<file path="config.mk">
export PLATFORM = asap7
export DESIGN_NAME = multicycle_sequencer
export DESIGN_NICKNAME = d
export VERILOG_FILES = /design/src/rtl/multicycle_sequencer.sv
export SDC_FILE = /design/constraint.sdc
export NUM_CORES = 1
export LEC_CHECK = 0
export BUFFER_PORTS_ARGS = -buffer_cell BUFx3_ASAP7_75t_R
export CORE_ASPECT_RATIO = 0.6
export CORE_MARGIN = 0.75
export CORE_UTILIZATION = 55
export CORNER = WC
export DETAILED_ROUTE_END_ITERATION = 8
export PLACE_DENSITY = 0.88
export SYNTH_ARGS = -nofsm -noshare
export SYNTH_HDL_FRONTEND = slang
export SYNTH_SLANG_ARGS = --single-unit
</file>
<file path="constraint.sdc">
# times in ps, capacitances in fF
create_clock -name clk -period 1450 [get_ports clk]
set_input_delay 217.5 -clock clk [delete_from_list [all_inputs] [get_ports clk]]
set_output_delay 217.5 -clock clk [all_outputs]
set_load 0.5 [all_outputs]
</file>
<file path="src/rtl/multicycle_sequencer.sv">
// Multi-cycle RV32I control FSM sharing one req/ready memory port.
// Owns IR/MDR, drives per-state datapath strobes, traps on illegal opcodes and memory stalls.
module multicycle_sequencer #(
    parameter int MEM_TIMEOUT = 16,
    parameter int CNT_W       = 32
) (
    input  logic             clk,
    input  logic             reset,
    input  logic             run,
    input  logic             mem_ready,
    input  logic [31:0]      mem_rdata,
    input  logic             alu_zero,
    output logic             mem_req,
    output logic             mem_we,
    output logic             addr_sel,
    output logic [31:0]      ir,
    output logic [31:0]      mdr,
    output logic             reg_alu_mux,
    output logic [1:0]       alu_op,
    output logic             reg_write,
    output logic             data_reg_mux,
    output logic             pc_write,
    output logic             pc_src,
    output logic             trap,
    output logic             trap_cause,
    output logic [CNT_W-1:0] instret,
    output logic [2:0]       state
);

    // state   | meaning
    // IDLE    | waiting for run
    // FETCH   | instruction read at PC
    // DECODE  | opcode legality check
    // EXECUTE | ALU op; branches retire here
    // MEM     | load/store access at ALU address; stores retire here
    // WB      | register write-back, PC+4, retire
    // TRAP    | halted until reset
    typedef enum logic [2:0] {
        S_IDLE    = 3'd0,
        S_FETCH   = 3'd1,
        S_DECODE  = 3'd2,
        S_EXECUTE = 3'd3,
        S_MEM     = 3'd4,
        S_WB      = 3'd5,
        S_TRAP    = 3'd6
    } state_t;

    localparam logic [6:0] OPC_LOAD   = 7'b0000011;
    localparam logic [6:0] OPC_IMM    = 7'b0010011;
    localparam logic [6:0] OPC_OP     = 7'b0110011;
    localparam logic [6:0] OPC_STORE  = 7'b0100011;
    localparam logic [6:0] OPC_BRANCH = 7'b1100011;

    localparam int WAIT_W = $clog2(MEM_TIMEOUT + 1);
    localparam logic [WAIT_W-1:0] WAIT_LIMIT = WAIT_W'(MEM_TIMEOUT);

    state_t            r_state;
    state_t            w_next;
    logic [WAIT_W-1:0] r_wait;
    logic [31:0]       r_ir;
    logic [31:0]       r_mdr;
    logic [CNT_W-1:0]  r_instret;
    logic              r_trap;
    logic              r_trap_cause;

    logic [6:0] w_opcode;
    logic [2:0] w_funct3;
    logic       w_is_load;
    logic       w_is_store;
    logic       w_is_op;
    logic       w_is_imm;
    logic       w_is_branch;
    logic       w_legal;
    logic       w_retire;
    logic       w_set_trap;
    logic       w_trap_cause;

    assign w_opcode    = r_ir[6:0];
    assign w_funct3    = r_ir[14:12];
    assign w_is_load   = (w_opcode == OPC_LOAD);
    assign w_is_store  = (w_opcode == OPC_STORE);
    assign w_is_op     = (w_opcode == OPC_OP);
    assign w_is_imm    = (w_opcode == OPC_IMM);
    assign w_is_branch = (w_opcode == OPC_BRANCH);
    assign w_legal     = w_is_load || w_is_store || w_is_op || w_is_imm ||
                         (w_is_branch && (w_funct3 == 3'b000 || w_funct3 == 3'b001));

    always_ff @(posedge clk or posedge reset) begin
        if (reset) begin
            r_state <= S_IDLE;
        end else begin
            r_state <= w_next;
        end
    end

    always_comb begin
        w_next       = r_state;
        mem_req      = 1'b0;
        mem_we       = 1'b0;
        addr_sel     = 1'b0;
        reg_alu_mux  = 1'b0;
        alu_op       = 2'b00;
        reg_write    = 1'b0;
        data_reg_mux = 1'b0;
        pc_write     = 1'b0;
        pc_src       = 1'b0;
        w_retire     = 1'b0;
        w_set_trap   = 1'b0;
        w_trap_cause = 1'b0;
        case (r_state)
            S_IDLE: begin
                if (run) w_next = S_FETCH;
            end
            S_FETCH: begin
                mem_req = 1'b1;
                // a ready arriving in the limit cycle still wins over the timeout
                if (mem_ready) begin
                    w_next = S_DECODE;
                end else if (r_wait == WAIT_LIMIT) begin
                    w_next       = S_TRAP;
                    w_set_trap   = 1'b1;
                    w_trap_cause = 1'b1;
                end
            end
            S_DECODE: begin
                if (w_legal) begin
                    w_next = S_EXECUTE;
                end else begin
                    w_next     = S_TRAP;
                    w_set_trap = 1'b1;
                end
            end
            S_EXECUTE: begin
                if (w_is_op) begin
                    alu_op = 2'b10;
                    w_next = S_WB;
                end else if (w_is_imm) begin
                    alu_op      = 2'b10;
                    reg_alu_mux = 1'b1;
                    w_next      = S_WB;
                end else if (w_is_load || w_is_store) begin
                    reg_alu_mux = 1'b1;
                    w_next      = S_MEM;
                end else if (w_is_branch) begin
                    alu_op   = 2'b01;
                    pc_write = 1'b1;
                    pc_src   = w_funct3[0] ? !alu_zero : alu_zero;
                    w_retire = 1'b1;
                    w_next   = run ? S_FETCH : S_IDLE;
                end else begin
                    w_next     = S_TRAP;
                    w_set_trap = 1'b1;
                end
            end
            S_MEM: begin
                mem_req     = 1'b1;
                addr_sel    = 1'b1;
                mem_we      = w_is_store;
                reg_alu_mux = 1'b1;
                if (mem_ready) begin
                    if (w_is_store) begin
                        pc_write = 1'b1;
                        w_retire = 1'b1;
                        w_next   = run ? S_FETCH : S_IDLE;
                    end else begin
                        w_next = S_WB;
                    end
                end else if (r_wait == WAIT_LIMIT) begin
                    w_next       = S_TRAP;
                    w_set_trap   = 1'b1;
                    w_trap_cause = 1'b1;
                end
            end
            S_WB: begin
                reg_write    = 1'b1;
                data_reg_mux = w_is_load;
                pc_write     = 1'b1;
                w_retire     = 1'b1;
                w_next       = run ? S_FETCH : S_IDLE;
            end
            S_TRAP: begin
                w_next = S_TRAP;
            end
            default: begin
                w_next = S_IDLE;
            end
        endcase
    end

    always_ff @(posedge clk or posedge reset) begin
        if (reset) begin
            r_wait       <= '0;
            r_ir         <= '0;
            r_mdr        <= '0;
            r_instret    <= '0;
            r_trap       <= 1'b0;
            r_trap_cause <= 1'b0;
        end else begin
            if (w_next != r_state) begin
                r_wait <= '0;
            end else if (mem_req && !mem_ready && r_wait != WAIT_LIMIT) begin
                r_wait <= r_wait + WAIT_W'(1);
            end
            if (r_state == S_FETCH && mem_ready) r_ir <= mem_rdata;
            if (r_state == S_MEM && mem_ready && w_is_load) r_mdr <= mem_rdata;
            if (w_retire) r_instret <= r_instret + CNT_W'(1);
            if (w_set_trap) begin
                r_trap       <= 1'b1;
                r_trap_cause <= w_trap_cause;
            end
        end
    end

    assign ir         = r_ir;
    assign mdr        = r_mdr;
    assign instret    = r_instret;
    assign trap       = r_trap;
    assign trap_cause = r_trap_cause;
    assign state      = r_state;

endmodule

</file>
==> results.yml, run 1 <==
synth:
  synth_area_um2: 77.32
  synth_top_flop_cell: "DFFASRHQNx1"
  syn_avg_cell_area_um2: 0.1496
  synthDistinctLibCells: 41
  synth.yosys.seq_area_share_pct: 51.97
  synth.ff_latch_count: 106
  synth-async-reset-ratio_pct: 100.0
  postSynthCellCount: 517
  ys_warn_count: 1
grt:
  first_pass_grt_wire_length_um: 2562
  via_count_of_the_first_global_routing_pass: 5278
  grt_overflow: 0
  grt_start_max_net_pins: 71
  gr-usage-all-layers_pct: 11.25
die:
  die_area_um2: 179.6
  die_height_um: 10.68
  area_of_the_core_um2: 136.2
  fp.dieW_um: 16.81
  initial_utilization_pct: 56.78
  placementRows: 33
  ioPinCount: 148
timing:
  timing.max_slew.rel_slack_pct: 19.41
  rsz0062_at_grt: "false"
  timing_worst_slew_pin_value_ps: 257.9
  clock_skew_ps: 8.867
  final.setup.tns_ps: 0
  timing.fmax_mhz: 1206
  finalSetupViolCount: 0
  hold_viol_final: 0
  final_max_slew_viol_count: 0
  hold-worst-slack_ps: 80.40
  timing.final.crit_share_pct: 57.20
  timing.final.crit_period_ps: 829.4
cells_and_area:
  stdcell_area_um2: 96.67
  layout_commonest_cell: "BUFx3"
  areaGrowthSynthToFinish_pct: 25.02
  number_of_antenna_diodes: 0
  fin_nets: 796
  most-common-layout-cells: "147 x BUFx3, 106 x DFFASRHQNx1, 106 x TIEHIx1"
  drive_gt1_share_pct: 42.73
  layout.core_utilization_pct: 70.99
worst_setup_path:
  worstRegToRegCells: 6
  setup.reg_to_reg.worst_slack_ps: 747
  critical_path_peak_fanout: 34
  timing.rr.start: "state[2]"
  critical_path.reg2reg.endpoint: "instret[26]"
  worstPathRequired_ps: 1233
  critical_path.endpoint_type: "output pin"
  worstSetupPathType: "register to output pin"
  arrival_ps: 612
  start_kind: "register"
clock_network:
  numClockSinks: 106
  clock_slew_at_the_register_clock_pins_of_the_worst_setup_and_hold_paths_ps: 43
  cts_resized: 0
  cts.path.max_buffers: 2
  postCtsSetupRepairBufs: 0
  numCtsBuffers: 9
  cts_tree: "built"
  post_cts_hold_buffer_count: 0
  clock_root_buffer: "BUFx4"
  cts-htree-levels: 3
  worstSkewPairLatency_ps: 100
hold_path:
  holdCritStartpoint: "trap"
  worst_hold_path_type: "register to register"
  hold_path_end: "trap"
  min_delay_path_depth: 1
drt:
  ant_nets: 0
  number_of_remaining_drc_errors: 0
  routed_wire_length_per_instance_um: 1.971
  wirelength_um: 1634
  viasPerCell: 6.832
  detail_route.first_pass.iterations: 6
  route.vias.total: 5664
  first_iter_violations: 146
place:
  port-buffer-count: 147
  place.detailed.hpwl_um: 1240
  finalWeightedCongestion: 0.5673
  postPlaceCellArea_um2: 94.64
power_and_ir_drop:
  power.leakage_nw: 1141
  power_per_cell_area_nw_per_um2: 2556
  maximum_resistive_drop_on_vdd_mv: 0.9637
run_status:
  outcome: "completed"
run:
  timing.max_cap.violations: 0
[worst max-delay path by stage]
stage | from | slack (ps) | end | cells past startpoint
finish | state[2] | 621 | pc_write | 5
global route | state[2] | 607 | pc_write | 5
CTS | state[2] | 625 | pc_write | 5
detailed placement | mem_ready | 667 | pc_write | 5
global placement | mem_ready | 676 | pc_write | 5
floorplan | reset | 734 | instret[0] | 1
[logic make-up (layout without fill, tap and decap cells)]
logic type | Yosys count | count (layout) | synth area share, %
XOR/XNOR | 33 | 33 | 6.996
other | 1 | 106 | 0.05657
AO/OA/AOI/OAI | 123 | 123 | 16.58
buffers and inverters | 133 | 274 | 9.504
AND/OR/NAND/NOR | 121 | 121 | 14.90
flip-flops | 106 | 106 | 51.97
[through the flow]
| step | total power [mW] | setup WS (ps) | instances |
|---|---|---|---|
| 6_report | 0.2470 | 620.6 | 829 |
| 5_1_grt | 0.2559 | 607.0 | 829 |
| 4_1_cts | 0.2470 | 624.9 | 829 |
| 3_5_place_dp | 0.2094 | 667.2 | 814 |
| 3_3_place_gp | 0.2070 | 675.7 | 814 |
| 2_1_floorplan | 0.1724 | 734.0 | 622 |
[synth_stat cells (3+ instances only)]
| library cell | number | area [um^2] |
|---|---|---|
| AND2x2 | 11 | 0.9623 |
| AND3x1 | 6 | 0.5249 |
| AND4x1 | 3 | 0.3062 |
| AND4x2 | 3 | 0.3499 |
| AND5x1 | 6 | 0.6998 |
| AO21x1 | 38 | 3.324 |
| AOI21x1 | 4 | 0.4666 |
| BUFx2 | 16 | 1.166 |
| BUFx3 | 3 | 0.2624 |
| DFFASRHQNx1 | 106 | 40.18 |
| INVx1 | 104 | 4.549 |
| NAND2x1 | 6 | 0.5249 |
| NOR2x1 | 6 | 0.5249 |
| OA21x2 | 67 | 6.838 |
| OAI21x1 | 6 | 0.6998 |
| OR2x2 | 36 | 3.149 |
| OR3x1 | 26 | 2.274 |
| OR4x1 | 6 | 0.6124 |
| OR5x1 | 6 | 0.6998 |
| XNOR2x1 | 8 | 1.400 |
| XNOR2x2 | 23 | 3.689 |
[critical path, stage by stage, from the launching register on]
cell and delay (ps):
DFFASRHQNx1 162, INVx8 30, AND4x2 131, AOI221x1 107
INVx1 41, BUFx3 35
[report_power, final]
part           switching, mW  total (mW)  internal [mW]
Clock                 0.0236      0.0388         0.0152
Combinational         0.0469       0.112         0.0644
Sequential            0.0133      0.0961         0.0826
[final cells by class]
type	instances	area [um^2]
inverter	109	5.074
multi-input combinational	277	29.74
clock buffer	11	1.327
sequential	106	40.18
fill	667	39.50
timing repair buffer	150	13.08
clock inverter	4	0.6998
tap	66	1.925
tie	106	4.636
[routing by layer]
metal / global-route usage (%) / routed length (um) / vias up
M1: - / - / 2023
M2: 26.79 / 560 / 3047
M3: 20.80 / 741 / 508
M4: 4.380 / 251 / 86
M5: 3.788 / 80 / 0
M6: 0 / 0 / 0
M7: 0 / 0 / -
[state kept, by name (all words and copies together), names as in the netlist]
signal / flops
trap: 1
instret: 32
trap_cause: 1
ir: 32
mdr: 32
r_wait: 5
state: 3
Note: power is estimated with default switching activity, not from simulation.
==> run 2, diff against run 1 <==
Settings changed: ABC_AREA set to 1, CORE_UTILIZATION 55 to 50, PLACE_DENSITY 0.88 to 0.85.
Clock period 1450 ps to 750 ps, I/O delays scaled along.
==> results.yml, run 2 <==
run:
  timing.max_cap.violations: 0
synth:
  synth_area_leader_cell: "DFFASRHQNx1"
  synth_common_cells: "112 x INVx1, 106 x DFFASRHQNx1, 69 x AO21x1, 63 x NOR2x1, 45 x AND3x1"
  synth.ff_latch_count: 106
  syn_avg_cell_area_um2: 0.1409
  post_synth_main_area_contributors: "DFFASRHQNx1 48%, AO21x1 7.3%, NOR2x1 6.7%, INVx1 5.9%, AND3x1 4.8%"
  synth_top_flop_cell: "DFFASRHQNx1"
  yosysMostFrequentCell: "INVx1"
  synth.yosys.seq_area_share_pct: 48.49
  yosysTopAreaCellShare_pct: 48.49
  synthDistinctLibCells: 33
  synth_area_um2: 82.87
  postSynthCellCount: 588
  ys_warn_count: 1
  synth-async-reset-ratio_pct: 100.0
timing:
  timing.fmax_mhz: 1400
  final.setup.tns_ps: 0
  post-route-worst-setup-slack_ps: 35.91
  hold_viol_final: 0
  timing.max_slew.rel_slack_pct: 26.73
  hold-worst-slack_ps: 32.68
  finalSetupViolCount: 0
  clock_skew_ps: 9.532
  timing.final.crit_period_ps: 714.1
  final_max_slew_viol_count: 0
  timing_worst_slew_pin_value_ps: 234.5
  rsz0062_at_grt: "false"
  timing.final.crit_share_pct: 95.21
cells_and_area:
  layout_commonest_cell: "BUFx3"
  stdcell_area_um2: 102.4
  most-common-layout-cells: "148 x BUFx3, 111 x INVx1, 106 x DFFASRHQNx1, 106 x TIEHIx1, 69 x AO21x1"
  fin_nets: 869
  number_of_antenna_diodes: 0
  drive_gt1_share_pct: 27.72
  areaGrowthSynthToFinish_pct: 23.54
die:
  initial_utilization_pct: 51.43
  area_of_the_core_um2: 161.1
  fp.dieW_um: 18.12
  die_height_um: 11.47
  ioPinCount: 148
  die_area_um2: 207.9
  placementRows: 36
clock_network:
  postCtsSetupRepairBufs: 0
  post_cts_hold_buffer_count: 0
  cts_resized: 0
  worstSkewPairLatency_ps: 100
  cts_tree: "built"
  clock_root_buffer: "BUFx4"
  numClockSinks: 106
  cts.path.max_buffers: 2
  cts-htree-levels: 3
  numCtsBuffers: 9
  clock_slew_at_the_register_clock_pins_of_the_worst_setup_and_hold_paths_ps: 51
worst_setup_path:
  arrival_ps: 602
  worstSetupPathType: "register to output pin"
  critical_path_peak_fanout: 23
  cpLargestDelayFamily: "simple AND/OR/NAND/NOR gates"
  critical_path.endpoint_type: "output pin"
  worstPathRequired_ps: 638
  start_kind: "register"
  critical-path-max-stage-delay_ps: 115
  crit_path_cell_trace: "AND2x2 > NAND2x1 > NOR2x1 > AND3x1 > BUFx3 > AND2x2 > BUFx3"
  crit_slowest_cell: "DFFASRHQNx1"
  cp.buffers_inverters: 2
power_and_ir_drop:
  power_per_cell_area_nw_per_um2: 4812
  power.share.combinational_pct: 46.3
  power_switching_share_pct: 38.40
  p_total_uw: 492.7
  power_report.internal_total_uw: 302.4
  maximum_resistive_drop_on_vdd_mv: 1.802
  share_clk_of_total_power_pct: 15.1
  sequentialPowerShare_pct: 38.6
  power.leakage_nw: 1133
  p_sw_uw: 189.2
grt:
  grt_start_max_net_pins: 65
  grt_overflow: 0
  via_count_of_the_first_global_routing_pass: 5334
  first_pass_grt_wire_length_um: 2619
  gr-usage-all-layers_pct: 9.779
place:
  port-buffer-count: 147
  place.detailed.hpwl_um: 1303
  postPlaceCellArea_um2: 100.5
  place_worst_setup_slack_ps: 151.3
  finalWeightedCongestion: 0.5538
run_status:
  outcome: "completed"
drt:
  detail_route.first_pass.iterations: 4
  route.vias.total: 5878
  first_iter_violations: 199
  m4WireLength_um: 269
  number_of_remaining_drc_errors: 0
  viasPerCell: 6.466
  route.m3.wl_um: 716
  routed_wire_length_per_instance_um: 1.815
  detail_route.wirelength.m2_um: 611
  ant_nets: 0
  wirelength_um: 1650
hold_path:
  worst_hold_path_type: "primary input to register"
run 2: path summary, 6_finish.rpt:
kind                               from      endpoint  slack, ps  cells after the start
setup / recovery                  ir[3]  data_reg_mux         36                      7
hold / removal             mem_rdata[9]         ir[9]         33                      2
setup reg to reg               state[2]       mdr[25]        130                      7
hold reg to reg                    trap          trap         82                      1
max in group asynchronous         reset      state[1]        517                      3
min in group asynchronous         reset       mdr[20]         46                      2
run 2: logic make-up (layout without fill, tap and decap cells):
| family | Yosys count | in the layout | share of synthesized area (%) |
|---|---|---|---|
| simple gates | 204 | 204 | 24.49 |
| buf+inv | 144 | 288 | 9.500 |
| compound gates | 110 | 110 | 13.00 |
| flops | 106 | 106 | 48.49 |
| xor+xnor | 23 | 23 | 4.469 |
| other cells | 1 | 106 | 0.05278 |
run 2: metal layers:
metal	GRT usage [%]	part of all wire, %
M5	2.214	3.3
M2	24.33	37
M4	5.394	16
M6	0	0
M7	0	0
M3	16.87	43
run 2: per-stage QoR:
stage	utilization, %	std cells
after floorplan	-	693
after global placement	62.40	893
after detailed placement	62.40	893
after CTS	63.54	909
after global routing	63.54	909
final	63.54	909
run 2: power groups by stage:
stage,logic (mW),clock network [mW],registers (mW)
5_1_grt,0.241,0.0789,0.192
3_3_place_gp,0.227,0,0.192
4_1_cts,0.230,0.0749,0.190
2_1_floorplan,0.167,0,0.184
6_report,0.228,0.0743,0.190
3_5_place_dp,0.229,0,0.193
run 2: cell type report:
cell class	count	area, um^2
flip-flops and latches	106	40.18
fillers	856	58.76
repair buffers	152	13.33
multi-input cells	337	34.77
well taps	72	2.100
clock buffers	11	1.298
inverters	120	5.526
tie cells	106	4.636
clock inverters	5	0.5395
run 2: worst reg2reg max path, stage by stage, from the launching register on:
cell         delay [ps]
DFFASRHQNx1         168
INVx6                39
NAND2x2              41
NOR2x2               32
BUFx2                90
NAND2x1              58
BUFx2               100
AO21x1               67
